<file path="src/rtl/alu_pkg.sv">
// Opcode encodings, scheduler state type and opcode helpers shared by the
// ALU and the round-robin scheduler around it.
package alu_pkg;

    localparam logic [2:0] OP_ADD = 3'b000;
    localparam logic [2:0] OP_SUB = 3'b001;
    localparam logic [2:0] OP_AND = 3'b010;
    localparam logic [2:0] OP_OR  = 3'b011;
    localparam logic [2:0] OP_XOR = 3'b100;
    localparam logic [2:0] OP_NOT = 3'b101;

    typedef enum logic [1:0] {
        IDLE = 2'd0,
        EXEC = 2'd1,
        RESP = 2'd2
    } alu_sched_state_t;

    // 110 and 111 are unassigned encodings; the ALU returns zero for them.
    function automatic logic is_illegal_op(input logic [2:0] op);
        return op[2] & op[1];
    endfunction

endpackage

</file>
<file path="src/rtl/alu_8bit.sv">
// 8-bit ALU with a registered output stage: result, carry/borrow and zero
// flag are latched on every rising edge from the current operands.
module alu_8bit (
    input  logic       clk,
    input  logic       rst_n,
    input  logic [7:0] a,
    input  logic [7:0] b,
    input  logic [2:0] op,
    output logic [7:0] result,
    output logic       carry,
    output logic       zero
);
    import alu_pkg::*;

    logic [8:0] wide_next;
    logic [7:0] result_reg;
    logic       carry_reg;
    logic       zero_reg;

    // Bit 8 carries the ADD carry-out or the SUB borrow; logic ops leave it 0.
    always_comb begin
        wide_next = 9'd0;
        case (op)
            OP_ADD:  wide_next = {1'b0, a} + {1'b0, b};
            OP_SUB:  wide_next = {1'b0, a} - {1'b0, b};
            OP_AND:  wide_next = {1'b0, a & b};
            OP_OR:   wide_next = {1'b0, a | b};
            OP_XOR:  wide_next = {1'b0, a ^ b};
            OP_NOT:  wide_next = {1'b0, ~a};
            default: wide_next = 9'd0;
        endcase
    end

    always_ff @(posedge clk or negedge rst_n) begin
        if (!rst_n) begin
            result_reg <= 8'h00;
            carry_reg  <= 1'b0;
            zero_reg   <= 1'b1;
        end else begin
            result_reg <= wide_next[7:0];
            carry_reg  <= wide_next[8];
            zero_reg   <= (wide_next[7:0] == 8'h00);
        end
    end

    assign result = result_reg;
    assign carry  = carry_reg;
    assign zero   = zero_reg;

endmodule

</file>
<file path="src/rtl/rr_arbiter.sv">
// Combinational round-robin pick: first asserted request at or after ptr,
// wrapping modulo NUM_REQ.
module rr_arbiter #(
    parameter int NUM_REQ = 4,
    parameter int ID_W    = 2
) (
    input  logic [NUM_REQ-1:0] req,
    input  logic [ID_W-1:0]    ptr,
    output logic [NUM_REQ-1:0] grant,
    output logic [ID_W-1:0]    grant_idx,
    output logic               grant_valid
);

    logic [ID_W:0]   sum_w;
    logic [ID_W-1:0] idx_v;

    // Scan from the farthest offset down so the closest valid request wins.
    always_comb begin
        grant_idx   = '0;
        grant_valid = 1'b0;
        sum_w       = '0;
        idx_v       = '0;
        for (int off = NUM_REQ - 1; off >= 0; off--) begin
            sum_w = {1'b0, ptr} + (ID_W + 1)'(off);
            if (sum_w >= (ID_W + 1)'(NUM_REQ)) begin
                sum_w = sum_w - (ID_W + 1)'(NUM_REQ);
            end
            idx_v = sum_w[ID_W-1:0];
            if (req[idx_v]) begin
                grant_idx   = idx_v;
                grant_valid = 1'b1;
            end
        end
        grant = grant_valid ? (NUM_REQ'(1) << grant_idx) : '0;
    end

endmodule

</file>
<file path="src/rtl/alu_rr_scheduler.sv">
// Shares one registered ALU among NUM_REQ requesters: round-robin grant in
// IDLE, one EXEC cycle for the ALU to latch, then a held RESP until accepted.
module alu_rr_scheduler #(
    parameter int NUM_REQ = 4,
    parameter int ID_W    = 2
) (
    input  logic                 clk,
    input  logic                 rst,
    input  logic [NUM_REQ-1:0]   req_valid,
    output logic [NUM_REQ-1:0]   req_ready,
    input  logic [NUM_REQ*8-1:0] req_a,
    input  logic [NUM_REQ*8-1:0] req_b,
    input  logic [NUM_REQ*3-1:0] req_op,
    output logic                 rsp_valid,
    input  logic                 rsp_ready,
    output logic [ID_W-1:0]      rsp_id,
    output logic [7:0]           rsp_result,
    output logic                 rsp_carry,
    output logic                 rsp_zero,
    output logic                 rsp_illegal,
    output logic                 busy
);
    import alu_pkg::*;

    logic [7:0] a_arr  [NUM_REQ];
    logic [7:0] b_arr  [NUM_REQ];
    logic [2:0] op_arr [NUM_REQ];

    genvar gi;
    for (gi = 0; gi < NUM_REQ; gi++) begin : g_unpack
        assign a_arr[gi]  = req_a[8*gi +: 8];
        assign b_arr[gi]  = req_b[8*gi +: 8];
        assign op_arr[gi] = req_op[3*gi +: 3];
    end

    alu_sched_state_t  state_reg;
    logic [ID_W-1:0]   ptr_reg;
    logic [ID_W-1:0]   ptr_next;
    logic [7:0]        a_reg;
    logic [7:0]        b_reg;
    logic [2:0]        op_reg;
    logic [ID_W-1:0]   id_reg;
    logic              illegal_reg;
    logic              rsp_valid_reg;
    logic              busy_reg;

    logic [NUM_REQ-1:0] grant;
    logic [ID_W-1:0]    grant_idx;
    logic               grant_valid;

    rr_arbiter #(
        .NUM_REQ (NUM_REQ),
        .ID_W    (ID_W)
    ) u_arbiter (
        .req         (req_valid),
        .ptr         (ptr_reg),
        .grant       (grant),
        .grant_idx   (grant_idx),
        .grant_valid (grant_valid)
    );

    assign ptr_next  = (grant_idx == ID_W'(NUM_REQ - 1)) ? '0 : grant_idx + 1'b1;
    assign req_ready = (state_reg == IDLE && !rst) ? grant : '0;

    always_ff @(posedge clk or posedge rst) begin
        if (rst) begin
            state_reg     <= IDLE;
            ptr_reg       <= '0;
            a_reg         <= 8'h00;
            b_reg         <= 8'h00;
            op_reg        <= OP_ADD;
            id_reg        <= '0;
            illegal_reg   <= 1'b0;
            rsp_valid_reg <= 1'b0;
            busy_reg      <= 1'b0;
        end else begin
            case (state_reg)
                IDLE: begin
                    if (grant_valid) begin
                        a_reg       <= a_arr[grant_idx];
                        b_reg       <= b_arr[grant_idx];
                        op_reg      <= op_arr[grant_idx];
                        id_reg      <= grant_idx;
                        illegal_reg <= is_illegal_op(op_arr[grant_idx]);
                        ptr_reg     <= ptr_next;
                        busy_reg    <= 1'b1;
                        state_reg   <= EXEC;
                    end
                end
                EXEC: begin
                    rsp_valid_reg <= 1'b1;
                    state_reg     <= RESP;
                end
                RESP: begin
                    // Operands stay put, so the ALU keeps presenting the same result.
                    if (rsp_ready) begin
                        rsp_valid_reg <= 1'b0;
                        busy_reg      <= 1'b0;
                        state_reg     <= IDLE;
                    end
                end
                default: state_reg <= IDLE;
            endcase
        end
    end

    logic rst_n;
    assign rst_n = ~rst;

    alu_8bit u_alu (
        .clk    (clk),
        .rst_n  (rst_n),
        .a      (a_reg),
        .b      (b_reg),
        .op     (op_reg),
        .result (rsp_result),
        .carry  (rsp_carry),
        .zero   (rsp_zero)
    );

    assign rsp_valid   = rsp_valid_reg;
    assign rsp_id      = id_reg;
    assign rsp_illegal = illegal_reg;
    assign busy        = busy_reg;

endmodule

</file>
<file path="config.mk">
export PLATFORM = asap7
export DESIGN_NAME = alu_rr_scheduler
export DESIGN_NICKNAME = d
export VERILOG_FILES = /design/src/rtl/alu_pkg.sv /design/src/rtl/alu_8bit.sv /design/src/rtl/rr_arbiter.sv /design/src/rtl/alu_rr_scheduler.sv
export SDC_FILE = /design/constraint.sdc
export NUM_CORES = 1
export LEC_CHECK = 0
export ABC_AREA = 1
export ABC_CLOCK_PERIOD_IN_PS = 760
export BUFFER_PORTS_ARGS = -buffer_cell BUFx4_ASAP7_75t_R
export CORE_MARGIN = 0.75
export CORE_UTILIZATION = 61
export CORNER = BC
export CTS_CLUSTER_DIAMETER = 40
export DETAILED_ROUTE_END_ITERATION = 7
export GPL_TIMING_DRIVEN = 0
export PLACE_DENSITY = 0.89
export SETUP_SLACK_MARGIN = 20.0
export SLEW_MARGIN = 0
export SYNTH_ARGS = -nofsm -noshare
export SYNTH_HDL_FRONTEND = slang
export SYNTH_SLANG_ARGS = --single-unit
</file>
<file path="constraint.sdc">
# times in ps, capacitances in fF
create_clock -name clk -period 760 [get_ports clk]
set_clock_uncertainty 15 [all_clocks]
set_input_delay 190 -clock clk [delete_from_list [all_inputs] [get_ports clk]]
set_output_delay 190 -clock clk [all_outputs]
set_load 5 [all_outputs]
</file>
Yosys cells after proc, flatten, opt, wreduce, memory -nomap -nowiden
Cells that the tools add are included.

word-level totals
  output and inout port bits = 19
  word-level logic and storage cells = 99
  input port bits = 83
  register bits after elaboration = 38

cells by class
  add/subtract/negate cells = 10
  bitwise logic cells = 6
  reduce and logical (&&, ||, !) cells = 11
  magnitude comparators = 9
  mux-type cells = 40
  eq/ne operators = 10
  shifts and indexed selects = 1

operators with widths
  cell                                                         number
  one-hot mux 9 bit (6 select lines)                           1
  binary-select mux 8 bit (select 2 bit)                       2
  2-to-1 mux 8 bit                                             4
  2-to-1 mux 2 bit                                             11
  greater-or-equal comparator 3 bit (second input constant)    4
  less-than comparator 2 x 3 -> 1 bit (second input constant)  4
  2-to-1 mux 1 bit                                             10
  adder 8 x 8 -> 9 bit                                         1
  subtractor 8 x 8 -> 9 bit                                    1
  bitwise AND 8 bit                                            1
  binary-select mux 1 bit (select 2 bit)                       4
  logical NOT 8 bit                                            1
  2-to-1 mux 4 bit                                             2
  NOT 8 bit                                                    1
  bitwise OR 8 bit                                             1
  subtractor 2 x 1 -> 2 bit (second input constant)            4
  XOR 8 bit                                                    1
  adder 2 x 2 -> 3 bit (second input constant)                 2
  binary-select mux 3 bit (select 2 bit)                       1
  equality test 3 x 2 -> 1 bit (second input constant)         2
  equality test 3 bit (second input constant)                  2
  2-to-1 mux 3 bit                                             2
  one-hot mux 2 bit (3 select lines)                           1
  AND reduction 2 bit                                          3
  other kinds (17)                                             21

Logic depth before layout (Yosys ltp)
Gate-level depths: netlist of run 1.

  word-level depth = 14
  depth in mapped cells = 15

By module
Synthesis of run 1 repeated with hierarchy kept, for this count alone.

unflattened totals
  cell total of the unflattened synthesis = 541
  area total of the unflattened synthesis = 64.196 um^2

by module, submodules not included
  module            area an instance (um^2)  times used  seq. area each (um^2)  cells each
  alu_rr_scheduler  32.834                   1           10.614                 258
  alu_8bit          25.617                   1           3.791                  226
  rr_arbiter        5.745                    1           0.000                  57

Worst setup path after synthesis of run 1
OpenSTA, ideal clock, no wires.

  path kind = input to output
  start = input req_valid[2]
  end = output req_ready[2]
  data arrival time = 377.4 ps
  path slack = 177.6 ps
  path buffers = 1
  cell stages on the path = 10
  data required time = 555.0 ps
  path through = AND2x2 -> AO21x1 -> NAND2x1 -> OAI21x1 -> OAI21x1 -> AO21x1 -> NAND2x1 -> INVx1 -> BUFx2 -> AND4x1

between the ends
  longest elaborated chain between the ends = 9
  elaborated cells between the ends (all ways) = 19
  those cells by class = shift: 1; mux: 18

RTL lines
  what                                    RTL line                text
  start, declared                         alu_rr_scheduler.sv:9   input logic [NUM_REQ-1:0] req_valid,
  binary-select mux 1 bit (select 2 bit)  rr_arbiter.sv:29        if (req[idx_v]) begin
  2-to-1 mux 1 bit (implied by the code)  rr_arbiter.sv:29
  2-to-1 mux 2 bit (4 in series)          rr_arbiter.sv:29
  << shifter 1 x 2 -> 4 bit               rr_arbiter.sv:34        grant = grant_valid ? (NUM_REQ'(1) << grant_idx) : '0;
  2-to-1 mux 4 bit *                      rr_arbiter.sv:34
  2-to-1 mux 4 bit *                      alu_rr_scheduler.sv:63  assign req_ready = (state_reg == IDLE && !rst) ? grant : '0;
  end, declared                           alu_rr_scheduler.sv:10  output logic [NUM_REQ-1:0] req_ready,

Mark *: on every way between the ends. The rest lies on a longest branch, timed or not. The select of a mux whose other input is x is not followed.

Worst setup path in the final report of run 1
Same ends and word-level chain as after synthesis.

==> results of run 1 <==
-- critical path, cell delays in order --
cell and delay [ps]:
BUFx4 16, AND2x2 15, AO21x1 22, NAND2x1 18, OAI21x1 17, OAI21x1 11
AO21x1 15, NAND2x1 14, INVx1 17, BUFx2 32, AND4x1 28, BUFx4 23
-- layout make-up --
class | count | area share, %
clock inverter | 3 | 0.340
timing repair buffer | 101 | 14.1
tap | 70 | 2.80
buffer | 27 | 3.40
inverter | 70 | 4.32
clock buffer | 5 | 0.500
sequential | 38 | 19.8
tie | 38 | 2.28
multi-input combinational | 359 | 52.5
-- Yosys cell counts, drive strengths merged --
cell type / n
NAND2: 96
AOI21: 70
INV: 70
OAI21: 56
NOR2: 41
DFFASRHQN: 38
BUF: 27
AO21: 22
AND3: 16
AND2: 10
NAND3: 8
AO22: 5
NOR3: 5
XOR2: 5
OA21: 4
AND4: 3
OA211: 3
OR2: 3
AO221: 2
AOI22: 2
OR3: 2
OR5: 2
AOI211: 1
FA: 1
OA22: 1
OR4: 1
TIEHI: 1
-- worst paths after layout --
kind,start,endpoint,slack [ps],depth (start not counted)
max,req_valid[2],req_ready[2],133,12
min in group asynchronous,rst,op_reg[2],195,2
max in group asynchronous,rst,u_alu.zero,450,2
min reg2reg,rsp_id[0],rsp_id[0],26,1
min,rsp_id[0],rsp_id[0],26,1
max reg2reg,op_reg[2],u_alu.zero,392,15
-- per-stage QoR --
stage	std cells	hold slack, ps	setup WS [ps]	cell area, sq um
3_5_place_dp	703	24.7	135	72.3
4_1_cts	711	26.0	135	72.9
5_1_grt	711	27.4	126	72.9
6_report	711	26.0	133	72.9
3_3_place_gp	703	24.7	141	72.3
2_1_floorplan	532	23.1	178	60.0
-- per-layer routing --
metal | track usage (%) | up-vias | part of all wire [%]
M1 | - | 1861 | -
M2 | 27.2 | 2407 | 33
M3 | 26.8 | 304 | 51
M4 | 4.30 | 35 | 14
M5 | 2.35 | 2 | 2.3
M6 | 0 | 0 | 0
M7 | 0 | - | 0
-- kinds of logic (layout without fill, tap and decap cells) --
group / Yosys count / in the layout / share of synthesized area [%]
other: 1 / 38 / 0.0750
adders and majority gates: 1 / 1 / 0.350
buffers and inverters: 97 / 206 / 9.65
and+or+nand+nor: 187 / 187 / 31.4
DFF: 38 / 38 / 24.7
xor gates and xnor gates: 5 / 5 / 1.37
AOI/OAI and AO/OA: 166 / 166 / 32.5
==> metrics.txt, run 1 <==
CTS H-tree depth=2; P&R area growth vs syn=25.0%; Avg WL per Cell=1.72 um; max-cap check violation count=0; DR pass1 iterations=4; Hold Path Class=reg -> reg; Crit Path Category=in -> out; Nets=724; post-synthesis cell type count=38; Num CTS Buffers=5; setup violators final=0; Setup Fix Bufs, Post-CTS=0; initial detailed-routing violation count=56; final antenna-violating net count=0; worst-path fanout max=10; DR vias=4609; synth top area cells=DFFASRHQNx1, AOI21x1, NAND2x1; part of the Yosys area used for sequential elements=24.7%; core area=91.9 sq um; Reg area=14.4 sq um; buffers added on ports=101; Final Hold Fails=0; CTS tree=done; RSZ-0062 raised after global routing=no; fin crit share=82.5%; top-area cell type share of the netlist area=24.7%; vias per cell=around 6.5; most frequent cells in the layout=BUFx4, NAND2x1, AOI21x1; M4 wire length=169 um; Worst Setup End Kind=primary output; aggregate global routing overflow=0; Setup crit start kind=primary input; area used by multi-input combinational logic=38.3 sq um; Worst slew margin=20.5%; Tmin final=~630 ps; I/O pin count=102; initial core utilization=63.5%; CTS root buffer=BUFx2; Core Rows=35; CTS max path bufs=2; Total GRT Usage=approximately an eighth; CTS Hold Bufs=0; number of diodes=0; die width=11.3 um; fin. max-slew vios=0; Post-Syn Instances=495; #FFs+latches synth=38; Slew @ Worst Pin=255 ps; Final Util=79.4%; pin count of the biggest net entering global routing=43; largest area contributor in the netlist=DFFASRHQNx1; Final GP Congestion=0.577; layout cell share with drive strength beyond 1=around 28%; Final TNS setup=0 ps; Layout fillers=468; WP data required=555 ps; Die H=11.3 um; M3 Wirelength=620 um; Worst EP arrival=422 ps; final wirelength=1220 um; Clock Pin Slew Worst Setup and Hold Paths=30 ps; Avg Cell Area, Syn=0.118 sq um; fmax=1600 MHz; vias in the first global route=4517; HPWL after DPL=around 1100 um; DRT M2 WL=between 400 and 500 um; die footprint=127 sq um; Clock Sinks=38; # DRC=0; commonest non-fill, non-tap cell in the layout=BUFx4; Clk Latency, worst-skew pair=41 ps; Synth Warn #=1; first-pass GRT wire length=slightly above 2000 um; Mapped Area=58.3 sq um; status=finished clean; CTS resizes=0
Power of run 1 is not shown: default switching activity piles up to over one toggle a cycle in this logic, so the estimate is an artifact.
==> run 2, diff against run 1 <==
Settings changed: ABC_CLOCK_PERIOD_IN_PS 760 to 560, CORE_UTILIZATION 61 to 51, PLACE_DENSITY 0.89 to 0.8.
Clock period 760 ps to 560 ps, I/O delays scaled along.
==> run 2 against run 1 <==
  * Non-clock buffer count did not move
  * Setup slack got worse by 97 ps
  * Core utilization fell by 14 points
  * Register-to-register slack got worse by 190 ps
  * Wire length barely moved
  * Count of clock-buffer cells in the layout rose by 2
  * Sequential share of layout area fell by 0.15 points
  * Critical endpoint unchanged
  * Via count rose by 0.87%
==> metrics.txt, run 2 (same netlist as run 1, synthesis figures left out) <==
status=finished clean; fmax=1910 MHz; Core Rows=39 (+11%); CTS max path bufs=2 (unchanged); DR vias=4649 (+0.87%); area used by multi-input combinational logic=38.3 sq um (unchanged); vias per cell=6.47 (-0.25%); RSZ-0062 raised after global routing=no; Worst EP arrival=369 ps (-53 ps); core area=112 sq um (+22%); Worst Setup End Kind=primary output; R2R depth=15 (unchanged); die width=12.2 um (+8.1%); initial core utilization=52.1% (-11 points); P&R area growth vs syn=25.9%; first-pass GRT wire length=2050 um (-0.19%); Avg WL per Cell=1.70 um (-1.2%); HPWL after DPL=1070 um (+0.74%); max-cap check violation count=0 (unchanged); final wirelength=1220 um (about the same); CP Launch Point=req_valid[2]; most frequent cells in the layout=BUFx4, NAND2x1, AOI21x1; Setup crit start kind=primary input; layout cell share with drive strength beyond 1=27.9% (unchanged); CTS H-tree depth=2 (unchanged); Worst slew margin=20.7% (+0.22 points); initial detailed-routing violation count=82 (+46%); Critical Path End=req_ready[2]; Clock Pin Slew Worst Setup and Hold Paths=17 ps (-13 ps); I/O pin count=102 (unchanged); worst-path fanout max=10 (unchanged); CTS resizes=0 (unchanged); reg2reg end=u_alu.zero; Nets=724 (unchanged); Num CTS Buffers=5 (unchanged); CTS Hold Bufs=0 (unchanged); Slew @ Worst Pin=254 ps (-0.691 ps); fin. max-slew vios=0 (unchanged); setup violators final=0 (unchanged); pin count of the biggest net entering global routing=43 (unchanged); Setup Fix Bufs, Post-CTS=0 (unchanged); final antenna-violating net count=0 (unchanged); CTS root buffer=BUFx4; Crit Path Category=in -> out; Final TNS setup=0 ps (unchanged); fin crit share=93.6%; min-delay src=rsp_id[0]; vias in the first global route=4450 (-1.5%); Clock Sinks=38 (unchanged); Clk Latency, worst-skew pair=43 ps (about the same); buffers added on ports=101 (unchanged); Total GRT Usage=10.3% (-2.2 points); WP data required=405 ps (-150 ps); aggregate global routing overflow=0 (unchanged); Tmin final=524 ps; R2R setup slack=205 ps (-186 ps); DR pass1 iterations=4 (unchanged); # DRC=0 (unchanged); number of diodes=0 (unchanged); Die H=12.2 um (+8.1%); RR Startpoint=op_reg[2]; commonest non-fill, non-tap cell in the layout=BUFx4; Final Hold Fails=0 (unchanged); die footprint=149 sq um (+17%); CTS tree=done; Hold Path Class=reg -> reg; Reg area=14.4 sq um (unchanged); Final GP Congestion=0.586 (+1.5%); Layout fillers=646 (+38%)
==> run 2: worst min path at each step <==
stage,slack (ps),depth (start not counted),endpoint
2_1_floorplan,23,1,rsp_id[0]
3_3_place_gp,25,1,rsp_id[0]
3_5_place_dp,25,1,rsp_id[0]
4_1_cts,26,1,rsp_id[0]
5_1_grt,27,1,rsp_id[0]
6_report,25,1,rsp_id[0]
==> run 2: routing by layer <==
metal,global-route usage [%],up-vias,routed length [um]
M7,0,-,0
M6,0,0,0
M5,2.16,0,30
M4,4.01,45,140
M3,21.1,295,604
M2,23.0,2448,443
M1,-,1861,-
==> run 2: cell type report <==
cell class / instances / share of cell area (%)
Tap cell: 78 / 3.10
Clock inverter: 1 / 0.139
Buffer: 27 / 3.37
Inverter: 70 / 4.29
Sequential cell: 38 / 19.6
Timing Repair Buffer: 101 / 14.0
Tie cell: 38 / 2.26
Multi-Input combinational cell: 359 / 52.1
Clock buffer: 7 / 1.11
==> run 2: stage by stage <==
stage                     instances  cell area (sq um)  utilization, %  hold slack, ps  setup slack [ps]
final                           719               73.5            65.6            25.2              35.9
after global routing            719               73.5            65.6            27.2              28.6
after CTS                       719               73.5            65.6            25.5              37.3
after detailed placement        711               72.5            64.8            24.6              37.4
after global placement          711               72.5            64.8            24.6              39.5
after floorplan                 532               60.0               -            23.1              77.6
==> run 2: critical path: stages <==
cell and delay (ps):
BUFx4 16, AND2x2 15, AO21x1 22, NAND2x1 17, OAI21x1 16, OAI21x1 11, AO21x1 15, NAND2x1 15
INVx1 17, BUFx2 32, AND4x1 27, BUFx4 22
Power of run 2 is left out for the same reason.
==> run 3, diff against run 2 <==
Settings changed: RECOVER_POWER set to 50.
==> run 3 against run 2 <==
  * Count of clock-buffer cells in the layout stayed put
  * Fmax about the same
  * Worst hold slack barely moved
  * Global-route usage did not move
  * Via count down 0.11%
  * Setup slack gained 0.096 ps
  * Cell count did not move
  * Cell area down 0.16%
  * First-iteration DRC count fell by 21%
  * Register-to-register slack worse by 40 ps
  * Critical path depth is the same
  * Largest cell class unchanged
==> metrics.txt, run 3 (same netlist as run 1, synthesis figures left out) <==
Slowest-stage cell, CP=BUFx2; most frequent cells in the layout=BUFx4, NAND2x1, AOI21x1; Hold Path Class=reg -> reg; CTS max path bufs=2 (unchanged); CTS resizes=0 (unchanged); CTS root buffer=BUFx4; Nets=724 (unchanged); status=finished clean; reg2reg end=u_alu.zero; Largest delay share family, worst path=buffers and inverters; aggregate global routing overflow=0 (unchanged); RSZ-0062 raised after global routing=no; vias per cell=6.46 (-0.11%); worst-path fanout max=10 (unchanged); I/O pin count=102 (unchanged); Worst EP arrival=369 ps (about the same); Clock Sinks=38 (unchanged); fin area=73.3 sq um (-0.16%); CTS Hold Bufs=0 (unchanged); Setup crit start kind=primary input; P&R area growth vs syn=25.7%; Layout fillers=648 (+0.31%); Final Hold Fails=0 (unchanged); fmax=1910 MHz (about the same); min-delay src=rsp_id[0]; final wirelength=1220 um (-0.33%); Tmin final=524 ps (-0.0963 ps); Hold WS=25.2 ps (+0.0107 ps); CTS tree=done; CP peak stage delay=32 ps (about the same); first-pass GRT wire length=2050 um (unchanged); number of diodes=0 (unchanged); Avg WL per Cell=1.69 um (-0.33%); Buf/Inv on CP=4 (unchanged); hold depth=1 (unchanged); final antenna-violating net count=0 (unchanged); initial detailed-routing violation count=65 (-21%); RR Startpoint=op_reg[1]; Num CTS Buffers=5 (unchanged); Clk Latency, worst-skew pair=42 ps (about the same); die footprint=149 sq um (unchanged); initial core utilization=52.1% (unchanged); Clock Pin Slew Worst Setup and Hold Paths=18 ps (about the same); pin count of the biggest net entering global routing=43 (unchanged); HPWL after DPL=1070 um (unchanged); CTS H-tree depth=2 (unchanged); setup violators final=0 (unchanged); die width=12.2 um (unchanged); Core Rows=39 (unchanged); R2R setup slack=165 ps (-40 ps); CP Launch Point=req_valid[2]; core area=112 sq um (unchanged); vias in the first global route=4450 (unchanged); DR pass1 iterations=4 (unchanged); placed instance area=72.5 sq um (unchanged); CP Cell Sequence=BUFx4 > AND2x2 > AO21x1 > NAND2x1 > OAI21x1 > OAI21x1 > AO21x1 > NAND2x1 > INVx1 > BUFx2 > AND4x1 > BUFx4; fin crit share=93.6% (about the same); Worst slew margin=21.3% (+0.61 points); Final TNS setup=0 ps (unchanged); DR vias=4644 (-0.11%); WP data required=405 ps (about the same); max-cap check violation count=0 (unchanged); Slew @ Worst Pin=252 ps (-1.94 ps); # DRC=0 (unchanged); Setup Fix Bufs, Post-CTS=0 (unchanged); WHS Endpoint=rsp_id[0]; R2R depth=15 (unchanged); Crit Path Category=in -> out; Worst Setup End Kind=primary output; layout cell share with drive strength beyond 1=27.6% (-0.31 points); Final GP Congestion=0.586 (unchanged); Total GRT Usage=10.3% (unchanged); fin. max-slew vios=0 (unchanged); Die H=12.2 um (unchanged); commonest non-fill, non-tap cell in the layout=BUFx4; buffers added on ports=101 (unchanged)
-- run 3: cell types whose count changed in the layout (fill, tap and decap cells not counted) --
| cell | delta |
|---|---|
| NAND2x1 | +1 |
| NAND2x2 | -1 |
| NOR2x1 | +1 |
| NOR2x2 | -1 |
-- run 3: worst max-delay path by stage --
stage,end,slack [ps],cells past startpoint
5_1_grt,req_ready[2],29,12
3_3_place_gp,req_ready[2],39,12
4_1_cts,req_ready[2],37,12
6_report,req_ready[2],36,12
2_1_floorplan,req_ready[2],78,10
3_5_place_dp,req_ready[2],37,12
-- run 3: area by class of cell --
class                           count  area, sq um  share of cell area, %
Buffer                             27         2.48                   3.38
Clock buffer                        7        0.816                   1.11
Clock inverter                      1        0.102                  0.139
Inverter                           70         3.15                   4.29
Multi-Input combinational cell    359         38.1                   52.0
Sequential cell                    38         14.4                   19.6
Tap cell                           78         2.27                   3.10
Tie cell                           38         1.66                   2.27
Timing Repair Buffer              101         10.3                   14.1
-- run 3: through the flow --
stage,cells,utilization [%],worst slack (ps)
after floorplan,532,-,77.6
after global placement,711,64.8,39.5
after detailed placement,711,64.8,37.4
after CTS,719,65.6,37.3
after global routing,719,65.5,28.6
final,719,65.5,36.0
-- run 3: per-layer routing --
| layer | global-route usage [%] | vias to the layer above | routed length [um] |
|---|---|---|---|
| M2 | 23.0 | 2436 | 435 |
| M3 | 21.1 | 304 | 600 |
| M6 | 0 | 0 | 0 |
| M5 | 2.16 | 0 | 29 |
| M7 | 0 | - | 0 |
| M4 | 4.01 | 43 | 149 |
| M1 | - | 1861 | - |
Power of run 3 is left out for the same reason.
